<file path="config.mk">
export PLATFORM = asap7
export DESIGN_NAME = bf16_reduce_seq_flat
export DESIGN_NICKNAME = d
export VERILOG_FILES = /design/src/rtl/bf16_pkg.sv /design/src/rtl/bf16_reduce_seq_if.sv /design/src/rtl/bf16_reduce_seq_add.sv /design/src/rtl/bf16_reduce_seq.sv /design/src/flat_wrapper.sv
export SDC_FILE = /design/constraint.sdc
export NUM_CORES = 1
export LEC_CHECK = 0
export ABC_AREA = 1
export BUFFER_PORTS_ARGS = -buffer_cell BUFx3_ASAP7_75t_R
export CAP_MARGIN = 30
export CORE_UTILIZATION = 43
export CORNER = BC
export DETAILED_ROUTE_END_ITERATION = 7
export GPL_TIMING_DRIVEN = 0
export PLACE_DENSITY = 0.58
export SETUP_SLACK_MARGIN = 30.0
export SLEW_MARGIN = 5
export SYNTH_ARGS = -nofsm -noshare
export SYNTH_HDL_FRONTEND = slang
export SYNTH_SLANG_ARGS = --single-unit
export TNS_END_PERCENT = 30
</file>
<file path="constraint.sdc">
# times in ps, capacitances in fF
create_clock -name clk -period 2960 [get_ports clk]
set_input_delay 148 -clock clk [delete_from_list [all_inputs] [get_ports clk]]
set_output_delay 148 -clock clk [all_outputs]
set_load 0.5 [all_outputs]
</file>
<file path="src/rtl/bf16_pkg.sv">
// Shared types and constants for the bf16 sequential reduction block.
//   state_e      : reduction controller states
//   bf16_flags_t : adder exception flags (overflow, underflow, invalid)
package bf16_pkg;

  localparam logic [15:0] BF16_ZERO = 16'h0000;
  localparam logic [15:0] BF16_QNAN = 16'h7FC0;

  typedef enum logic [1:0] {
    ST_IDLE     = 2'd0,
    ST_WAIT_IN  = 2'd1,
    ST_ADD_WAIT = 2'd2,
    ST_DONE     = 2'd3
  } state_e;

  typedef struct packed {
    logic overflow;
    logic underflow;
    logic invalid;
  } bf16_flags_t;

endpackage

</file>
<file path="src/rtl/bf16_reduce_seq_if.sv">
// Handshake bundle of bf16_reduce_seq.
//   start/count           : job request (count latched on the start edge)
//   in_valid/in_ready/in_data : element stream
//   out_valid/out_ready/out_data/out_* : result and sticky flags
//   busy                  : block is not idle
interface bf16_reduce_seq_if #(
  parameter int unsigned CNT_W = 8
);
  logic             start;
  logic [CNT_W-1:0] count;
  logic             in_valid;
  logic [15:0]      in_data;
  logic             in_ready;
  logic             out_valid;
  logic             out_ready;
  logic [15:0]      out_data;
  logic             out_overflow;
  logic             out_underflow;
  logic             out_invalid;
  logic             busy;

  modport master (
    output start, count, in_valid, in_data, out_ready,
    input  in_ready, out_valid, out_data, out_overflow, out_underflow, out_invalid, busy
  );

  modport slave (
    input  start, count, in_valid, in_data, out_ready,
    output in_ready, out_valid, out_data, out_overflow, out_underflow, out_invalid, busy
  );
endinterface

</file>
<file path="src/rtl/bf16_reduce_seq_add.sv">
// add_bf16: bf16 adder, round-to-nearest-even, subnormal aware.
//   clk, nRST (sync, active-low) ; bf1_in, bf2_in : operands
//   bf_out, overflow, underflow, invalid : result, valid LAT edges after operands settle
module add_bf16
  import bf16_pkg::*;
#(
  parameter int unsigned LAT = 2
) (
  input  logic        clk,
  input  logic        nRST,
  input  logic [15:0] bf1_in,
  input  logic [15:0] bf2_in,
  output logic [15:0] bf_out,
  output logic        overflow,
  output logic        underflow,
  output logic        invalid
);
  localparam int unsigned STAGES = (LAT > 1) ? LAT - 1 : 0;

  logic        a_nan, b_nan, a_inf, b_inf, sub, st, inc, inexact;
  logic [15:0] big, sml, rnd, res_c;
  logic [8:0]  e_big, e_sml, e_r, e_fld, d;
  logic [10:0] m_big, m_sml, m_sh, mask;
  logic [11:0] s;
  bf16_flags_t flg_c;

  // Magnitude-ordered align / add / normalise / round; bits [2:0] of s are guard, round, sticky.
  always_comb begin
    res_c = BF16_ZERO;
    flg_c = '0;
    mask  = '0;
    a_nan = (bf1_in[14:7] == 8'hFF) && (bf1_in[6:0] != 7'd0);
    b_nan = (bf2_in[14:7] == 8'hFF) && (bf2_in[6:0] != 7'd0);
    a_inf = (bf1_in[14:7] == 8'hFF) && (bf1_in[6:0] == 7'd0);
    b_inf = (bf2_in[14:7] == 8'hFF) && (bf2_in[6:0] == 7'd0);
    if (bf1_in[14:0] >= bf2_in[14:0]) begin
      big = bf1_in;
      sml = bf2_in;
    end else begin
      big = bf2_in;
      sml = bf1_in;
    end
    sub   = big[15] ^ sml[15];
    e_big = (big[14:7] == 8'd0) ? 9'd1 : {1'b0, big[14:7]};
    e_sml = (sml[14:7] == 8'd0) ? 9'd1 : {1'b0, sml[14:7]};
    m_big = {(big[14:7] != 8'd0), big[6:0], 3'b000};
    m_sml = {(sml[14:7] != 8'd0), sml[6:0], 3'b000};
    d     = e_big - e_sml;
    if (d >= 9'd11) begin
      m_sh = 11'd0;
      st   = |m_sml;
    end else begin
      m_sh = m_sml >> d;
      mask = (11'd1 << d) - 11'd1;
      st   = |(m_sml & mask);
    end
    m_sh[0] = m_sh[0] | st;
    s   = sub ? ({1'b0, m_big} - {1'b0, m_sh}) : ({1'b0, m_big} + {1'b0, m_sh});
    e_r = e_big;
    if (s[11]) begin
      s   = {1'b0, s[11:2], s[1] | s[0]};
      e_r = e_r + 9'd1;
    end
    for (int i = 0; i < 11; i++) begin
      if (!s[10] && (e_r > 9'd1)) begin
        s   = s << 1;
        e_r = e_r - 9'd1;
      end
    end
    inexact = |s[2:0];
    inc     = s[2] & (s[1] | s[0] | s[3]);
    // Exponent field 0 for subnormals; the rounding carry then ripples into the exponent naturally.
    e_fld   = s[10] ? e_r : 9'd0;
    rnd     = {e_fld, s[9:3]} + 16'(inc);

    if (a_nan || b_nan) begin
      res_c = BF16_QNAN;
    end else if (a_inf && b_inf && (bf1_in[15] != bf2_in[15])) begin
      res_c         = BF16_QNAN;
      flg_c.invalid = 1'b1;
    end else if (a_inf) begin
      res_c = bf1_in;
    end else if (b_inf) begin
      res_c = bf2_in;
    end else if (s == 12'd0) begin
      res_c = {(sub ? 1'b0 : big[15]), 15'd0};
    end else if (rnd[15:7] >= 9'd255) begin
      res_c          = {big[15], 8'hFF, 7'd0};
      flg_c.overflow = 1'b1;
    end else begin
      res_c           = {big[15], rnd[14:0]};
      flg_c.underflow = (rnd[14:7] == 8'd0) && inexact;
    end
  end

  // Output delay line so the result lands exactly LAT edges after the operands.
  if (STAGES == 0) begin : g_comb
    assign bf_out    = res_c;
    assign overflow  = flg_c.overflow;
    assign underflow = flg_c.underflow;
    assign invalid   = flg_c.invalid;
  end else begin : g_pipe
    logic [15:0] res_q [STAGES];
    bf16_flags_t flg_q [STAGES];

    always_ff @(posedge clk) begin
      if (!nRST) begin
        for (int i = 0; i < int'(STAGES); i++) begin
          res_q[i] <= '0;
          flg_q[i] <= '0;
        end
      end else begin
        res_q[0] <= res_c;
        flg_q[0] <= flg_c;
        for (int i = 1; i < int'(STAGES); i++) begin
          res_q[i] <= res_q[i-1];
          flg_q[i] <= flg_q[i-1];
        end
      end
    end

    assign bf_out    = res_q[STAGES-1];
    assign overflow  = flg_q[STAGES-1].overflow;
    assign underflow = flg_q[STAGES-1].underflow;
    assign invalid   = flg_q[STAGES-1].invalid;
  end
endmodule

</file>
<file path="src/rtl/bf16_reduce_seq.sv">
// bf16_reduce_seq: sums `count` bf16 elements one at a time through add_bf16.
//   clk, RST (sync, active-high) ; bus : bf16_reduce_seq_if.slave handshake bundle
module bf16_reduce_seq
  import bf16_pkg::*;
#(
  parameter int unsigned ADD_LAT = 2,
  parameter int unsigned CNT_W   = 8
) (
  input logic              clk,
  input logic              RST,
  bf16_reduce_seq_if.slave bus
);
  localparam int unsigned LAT_W = (ADD_LAT > 1) ? $clog2(ADD_LAT + 1) : 1;

  state_e           state_q, state_d;
  logic [15:0]      acc_q, acc_d, op_a_q, op_a_d, op_b_q, op_b_d;
  logic [CNT_W-1:0] remaining_q, remaining_d;
  logic [LAT_W-1:0] lat_q, lat_d;
  bf16_flags_t      sticky_q, sticky_d, add_flg;
  logic [15:0]      sum;

  add_bf16 #(.LAT(ADD_LAT)) u_add (
    .clk       (clk),
    .nRST      (~RST),
    .bf1_in    (op_a_q),
    .bf2_in    (op_b_q),
    .bf_out    (sum),
    .overflow  (add_flg.overflow),
    .underflow (add_flg.underflow),
    .invalid   (add_flg.invalid)
  );

  // Next-state and datapath updates.
  always_comb begin
    state_d     = state_q;
    acc_d       = acc_q;
    op_a_d      = op_a_q;
    op_b_d      = op_b_q;
    remaining_d = remaining_q;
    lat_d       = lat_q;
    sticky_d    = sticky_q;
    case (state_q)
      ST_IDLE: begin
        if (bus.start) begin
          remaining_d = bus.count;
          acc_d       = BF16_ZERO;
          sticky_d    = '0;
          state_d     = (bus.count == '0) ? ST_DONE : ST_WAIT_IN;
        end
      end
      ST_WAIT_IN: begin
        if (bus.in_valid) begin
          op_a_d  = acc_q;
          op_b_d  = bus.in_data;
          lat_d   = LAT_W'(ADD_LAT);
          state_d = ST_ADD_WAIT;
        end
      end
      ST_ADD_WAIT: begin
        lat_d = lat_q - LAT_W'(1);
        // Last wait cycle: the adder result is valid now.
        if (lat_q == LAT_W'(1)) begin
          acc_d       = sum;
          sticky_d    = sticky_q | add_flg;
          remaining_d = remaining_q - CNT_W'(1);
          state_d     = (remaining_q == CNT_W'(1)) ? ST_DONE : ST_WAIT_IN;
        end
      end
      ST_DONE: begin
        if (bus.out_ready) state_d = ST_IDLE;
      end
      default: state_d = ST_IDLE;
    endcase
  end

  always_ff @(posedge clk) begin
    if (RST) begin
      state_q     <= ST_IDLE;
      acc_q       <= '0;
      op_a_q      <= '0;
      op_b_q      <= '0;
      remaining_q <= '0;
      lat_q       <= '0;
      sticky_q    <= '0;
    end else begin
      state_q     <= state_d;
      acc_q       <= acc_d;
      op_a_q      <= op_a_d;
      op_b_q      <= op_b_d;
      remaining_q <= remaining_d;
      lat_q       <= lat_d;
      sticky_q    <= sticky_d;
    end
  end

  // All outputs are decodes of flops.
  assign bus.in_ready      = (state_q == ST_WAIT_IN);
  assign bus.out_valid     = (state_q == ST_DONE);
  assign bus.busy          = (state_q != ST_IDLE);
  assign bus.out_data      = acc_q;
  assign bus.out_overflow  = sticky_q.overflow;
  assign bus.out_underflow = sticky_q.underflow;
  assign bus.out_invalid   = sticky_q.invalid;
endmodule
</file>
<file path="src/flat_wrapper.sv">
// flat-port wrapper written by rule: the top's interface ports become plain ports
module bf16_reduce_seq_flat import bf16_pkg::*;
#(
  parameter int unsigned ADD_LAT = 2,
  parameter int unsigned CNT_W   = 8
)
  (clk, RST, bus_start, bus_count, bus_in_valid, bus_in_data, bus_out_ready, bus_in_ready, bus_out_valid, bus_out_data, bus_out_overflow, bus_out_underflow, bus_out_invalid, bus_busy);
  bf16_reduce_seq_if #(.CNT_W(CNT_W)) bus_i ();
  input logic clk;
  input logic RST;
  input wire logic [$bits(bus_i.start)-1:0] bus_start;
  input wire logic [$bits(bus_i.count)-1:0] bus_count;
  input wire logic [$bits(bus_i.in_valid)-1:0] bus_in_valid;
  input wire logic [$bits(bus_i.in_data)-1:0] bus_in_data;
  input wire logic [$bits(bus_i.out_ready)-1:0] bus_out_ready;
  output wire logic [$bits(bus_i.in_ready)-1:0] bus_in_ready;
  output wire logic [$bits(bus_i.out_valid)-1:0] bus_out_valid;
  output wire logic [$bits(bus_i.out_data)-1:0] bus_out_data;
  output wire logic [$bits(bus_i.out_overflow)-1:0] bus_out_overflow;
  output wire logic [$bits(bus_i.out_underflow)-1:0] bus_out_underflow;
  output wire logic [$bits(bus_i.out_invalid)-1:0] bus_out_invalid;
  output wire logic [$bits(bus_i.busy)-1:0] bus_busy;
  assign bus_i.start = bus_start;
  assign bus_i.count = bus_count;
  assign bus_i.in_valid = bus_in_valid;
  assign bus_i.in_data = bus_in_data;
  assign bus_i.out_ready = bus_out_ready;
  assign bus_in_ready = bus_i.in_ready;
  assign bus_out_valid = bus_i.out_valid;
  assign bus_out_data = bus_i.out_data;
  assign bus_out_overflow = bus_i.out_overflow;
  assign bus_out_underflow = bus_i.out_underflow;
  assign bus_out_invalid = bus_i.out_invalid;
  assign bus_busy = bus_i.busy;
  bf16_reduce_seq #(.ADD_LAT(ADD_LAT), .CNT_W(CNT_W)) u_core (.clk(clk), .RST(RST), .bus(bus_i));
endmodule
</file>
==> metrics, run 1 <==
library cells used by synthesis=44; Clock Path Buffers=2; final net count=1982; critical path class=reg2reg; compound-gate portion of the synthesized area=29.4%; largest net degree at the start of global routing=14; RSZ-0062 raised after global routing=false; Worst Skew=2.57 ps; number of global-route vias before repair=around 14000; Die Area=556 sq um; worst slew pin tran=75.8 ps; # rows=79; initial DRC count=224; Simple-Gate Fraction of Synth Area=42.1%; Reg clk slew, reported paths=14 ps; largest cells by area after synthesis=NAND2x1 12%, DFFHQNx1 12%, NOR2x1 11%; critical path launch point type=register; FFs w/ async S/R, synth=0%; Antenna Violating Nets Remaining=0; core area=about 460 sq um; Final min period=between 1500 and 2000 ps; Ys Warns=1; cell mode on critical path=NAND2x1; Starting Density=~44%; total of max-cap violations=0; PortBufs=49; total congestion overflow=0; clk sinks=82; main combinational cell family by area after synthesis=simple AND/OR/NAND/NOR gates; CTS tree=built; Die X=23.6 um; FF+latch count, synth=82; Hold-fix buffers, CTS=0; Mapped Avg Cell Area=0.106 sq um; Syn Inst Count=roughly 1900; DRT Wirelength=roughly 4500 um; H-Tree Depth=3; vias per cell=slightly above 7; commonest register cell after synthesis=DFFHQNx1; Setup crit end kind=register; drt drc=0; RD Place Congestion=0.588; status=finished, final reports clean; CTS buffer count=9; worst skew pair latency=42 ps; Syn Std Cell Area=200 sq um; Clock Tree Root=BUFx8; area share of the largest cell type after synthesis=12.1%; Slew headroom=76.3%; Routed WL per cell=2.12 um; GRT Resource Usage Total=9.63%; IO Count=51; Final period util=50.7%; n_diodes=0; # fillers=2571; HPWL Detailed=3830 um; Slowest-stage cell, CP=DFFHQNx1; post-CTS setup buffer count=0; Buf/Inv on CP=10; Finish-stage setup viols=0; CP Max Fanout=10; share of post-route cells with drive strength above 1=24.5%; Seq/Total Area, Yosys=a little under an eighth; Worst EP required=2990 ps; Synth Net Count=1922; cell taking the most area after synthesis=NAND2x1; Slew Viols, Final=0; Max Freq=0.666 GHz; Hold Violations, Final=0; CP delay by family, top=simple AND/OR/NAND/NOR gates; post_cts resized=0; post-synthesis adder-cell area fraction=0%; first-pass GRT wire length=7080 um; DR pass1 iterations=4; synthesis-to-layout area growth=5.64%; setup_tns=0 ps; Hold WC Path Type=reg2reg; CP arrival=1531 ps; max incr delay on CP=55 ps; Die Ht=23.6 um; post-synthesis xor/xnor area fraction=between 7 and 8%; via count=15100
routing by layer:
metal  up-vias  part of all wire, %  global-route usage, %  wire length (um)
M6           0                    0                      0                 0
M3         546                   50                   20.4              2250
M2        8346                   44                   23.8              1950
M4          36                  5.6                   1.50               251
M5           0                 0.62                  0.560                28
M1        6210                    -                      -                 -
M7           -                    0                      0                 0
Yosys cell counts (2+ instances only):
library cell	count
OR5x1	3
NAND2x2	31
AO32x1	2
XNOR2x2	17
NOR3x1	33
NAND2x1	276
AOI211x1	2
OA21x2	102
OR4x1	12
AO221x1	2
INVx3	5
NOR2x2	19
AND2x2	78
AND5x1	3
AOI221x1	2
DFFHQNx1	82
BUFx2	36
OAI21x1	157
BUFx6f	9
INVx4	3
XOR2x2	68
XNOR2x1	4
AND3x2	3
AOI21x1	150
INVx2	16
AO21x1	96
NAND3x2	3
NOR2x1	247
OR2x2	6
INVx1	274
AO22x1	17
OR3x1	2
AND4x1	8
NAND3x1	68
AND3x1	36
BUFx3	11
OA211x2	3
final timing paths:
kind	startpoint	end	slack (ps)	depth (start not counted)
setup reg to reg	u_core.op_b_q[9]	u_core.u_add.g_pipe.res_q[0][1]	1459	73
setup / recovery	u_core.op_b_q[9]	u_core.u_add.g_pipe.res_q[0][1]	1459	73
hold / removal	u_core.bus.out_invalid	u_core.bus.out_invalid	36	1
hold reg to reg	u_core.bus.out_invalid	u_core.bus.out_invalid	36	1
cells by family after synthesis:
group,count (synthesis)
AO/OA/AOI/OAI,535
XOR/XNOR,89
buffers and inverters,356
flip-flops,82
other,1
AND/OR/NAND/NOR,830
metrics by stage:
step                setup WS (ps)  hold slack [ps]  cells  area [sq um]  utilization, %
detailed placement           1470             36.6   2100           209            45.5
floorplan                    1623             35.3   1893           200               -
finish                       1459             36.5   2115           212            46.0
global placement             1472             36.3   2100           209            45.5
CTS                          1469             36.9   2115           212            46.0
global route                 1395             38.5   2115           212            46.0
area by class of cell:
class | instances | area [sq um] | share of cell area [%]
sequential | 82 | 23.9 | 11.3
tie | 1 | 0.0437 | 0.0207
clock buffer | 12 | 2.16 | 1.02
buffer | 58 | 5.28 | 2.50
tap | 158 | 4.61 | 2.18
inverter | 298 | 13.5 | 6.40
multi-input combinational | 1454 | 157 | 74.4
clock inverter | 3 | 0.248 | 0.117
timing repair buffer | 49 | 4.29 | 2.03
layout by cell type, fill, tap and decap left out, drive strengths merged:
cell type	synthesis	final
OAI21	157	157
NAND3	71	71
AOI21	150	150
OA211	3	3
OR3	2	2
XOR2	68	68
OA21	102	102
AO21	97	97
NOR2	266	266
OA31	1	1
AOI221	2	2
AO22	17	17
NOR3	34	34
AND2	78	78
AO32	2	2
AO221	2	2
OR2	6	6
OR4	12	12
NAND2	307	307
DFFHQN	82	82
XNOR2	21	21
BUF	58	119
INV	298	301
OR5	3	3
TIELO	1	1
AND4	8	8
AOI211	2	2
AND3	40	40
AND5	3	3
flip-flops by register name, summed over array words and instances, names as in the netlist:
name                       cells
u_core.bus.out_data           16
u_core.op_a_q                 16
u_core.op_b_q                 16
u_core.u_add.g_pipe.res_q     16
u_core.remaining_q             8
u_core.u_add.g_pipe.flg_q      3
u_core.lat_q                   2
u_core.state_q                 2
u_core.bus.out_invalid         1
u_core.bus.out_overflow        1
u_core.bus.out_underflow       1
Power of run 1 is not shown: default switching activity piles up to over one toggle a cycle in this logic, so the estimate is an artifact.
==> run 2: changes to the inputs <==
clock period = 1470 ps   (was 2960 ps; I/O delays follow)
==> run 2 against run 1 <==
Compared with the run above:
- routed wire length rose by 1.6%
- clock skew increased by 0.12 ps
- first-iteration DRC count grew 2.7%
- setup slack worse by 1400 ps
- critical path type unchanged
- count of clock-buffer cells in the layout is the same
==> metrics, run 2 (synthesis gave the netlist of run 1 again) <==
status=finished, final reports clean; Buf/Inv on CP=12; Final min period=between 1000 and 1500 ps; design area=221 sq um; M2 WL=1970 um; critical path launch point type=register; synthesis-to-layout area growth=10.4%; Starting Density=43.6%; GRT Resource Usage Total=under 10%; HPWL Detailed=roughly 3800 um; cell mode on critical path=NAND2x1; Finished Layout Cells=2201; Setup crit end kind=register; Die Area=556 sq um; WL M4=between 200 and 300 um; # fillers=2580; RD Place Congestion=0.588; RSZ-0062 raised after global routing=false; Post-Place Setup Slack=-20.3 ps; placed cells=2100; largest net degree at the start of global routing=14; M3 WL post-DR=2310 um; Finish-stage setup viols=0; Hold-fix buffers, CTS=0; CP delay by family, top=simple AND/OR/NAND/NOR gates; final core utilization=48.1%; Clock Tree Root=BUFx8; DR pass1 iterations=3; Die X=about 24 um; Hold Violations, Final=0; via count=15500; Routed WL per cell=2.07 um; final net count=2068; Hold WC Path Type=reg2reg; Die Ht=23.6 um; drt drc=0; # rows=79; share of post-route cells with drive strength above 1=29.2%; PortBufs=49; Worst EP required=~1500 ps; Slew headroom=81.0%; first-pass GRT wire length=7110 um; number of global-route vias before repair=13900; n_diodes=0; total congestion overflow=0; commonest non-fill, non-tap cells in the layout=269 x INVx1, 268 x NAND2x1, 236 x NOR2x1, 157 x OAI21x1, 150 x AOI21x1; Final period util=94.3%; CP Max Fanout=10; core area=460 sq um; placed cell area=209 sq um; Reg clk slew, reported paths=14 ps; IO Count=a little over 50; worst skew pair latency=between 40 and 50 ps; CTS tree=built; CTS buffer count=9; CP arrival=1416 ps; Max Freq=~0.72 GHz; max incr delay on CP=approximately 54 ps; clk sinks=82; Slew Viols, Final=0; initial DRC count=230; Worst Skew=roughly 2.7 ps; worst slew pin tran=60.9 ps; multi-input logic area=159 sq um; Worst Setup Slack, final=84.5 ps; most common cell after layout, fill and taps aside=INVx1; total of max-cap violations=0; FF/Latch Area=24.0 sq um; Clock Path Buffers=2; Antenna Violating Nets Remaining=0; vias per cell=7.03; H-Tree Depth=3; DRT Wirelength=4560 um; critical path class=reg2reg; Slowest-stage cell, CP=DFFHQNx2
run 2: changes by cell type in the layout (fill, tap and decap cells not counted), sizes merged:
cell and change:
BUF +86
run 2: worst reg2reg max path, delay by kind of cell, from the launching register on:
family          cells  stage delay, ps
simple gates       40             636
compound gates     22             360
buf+inv            12             201
xor+xnor            4             124
flops               1              54
run 2: timing repair:
action,4_1_cts,5_1_grt
setup buffers,20,66
gates resized for setup,4,30
cloned,0,0
setup endpoints to repair,11,14
pin swaps,11,36
run 2: path summary, 6_finish.rpt:
path	slack (ps)	startpoint	cells past startpoint	end
setup reg to reg	84	u_core.op_b_q[14]	78	u_core.u_add.g_pipe.res_q[0][1]
setup / recovery	84	u_core.op_b_q[14]	78	u_core.u_add.g_pipe.res_q[0][1]
hold reg to reg	36	u_core.bus.out_invalid	1	u_core.bus.out_invalid
hold / removal	36	u_core.bus.out_invalid	1	u_core.bus.out_invalid
run 2: layer usage:
metal	up-vias	GRT usage (%)	share of wire (%)
M7	-	0	0
M6	0	0	0
M5	0	0.560	0.61
M4	42	1.50	5.5
M3	542	20.5	51
M2	8505	23.9	43
M1	6381	-	-
run 2: area by class of cell:
class | count | share of cell area [%]
inverter | 298 | 6.16
timing repair buffer | 135 | 5.58
sequential | 82 | 10.9
clock buffer | 12 | 0.976
tie | 1 | 0.0198
tap | 158 | 2.08
clock inverter | 3 | 0.112
multi-input combinational | 1454 | 71.8
buffer | 58 | 2.42
run 2: per-stage QoR:
stage / setup TNS [ps] / hold slack [ps]
2_1_floorplan: 0 / 35.3
3_5_place_dp: -156 / 36.6
5_1_grt: 0 / 38.5
4_1_cts: 0 / 36.9
3_3_place_gp: -135 / 36.3
6_report: 0 / 36.5
Power of run 2 is left out for the same reason.
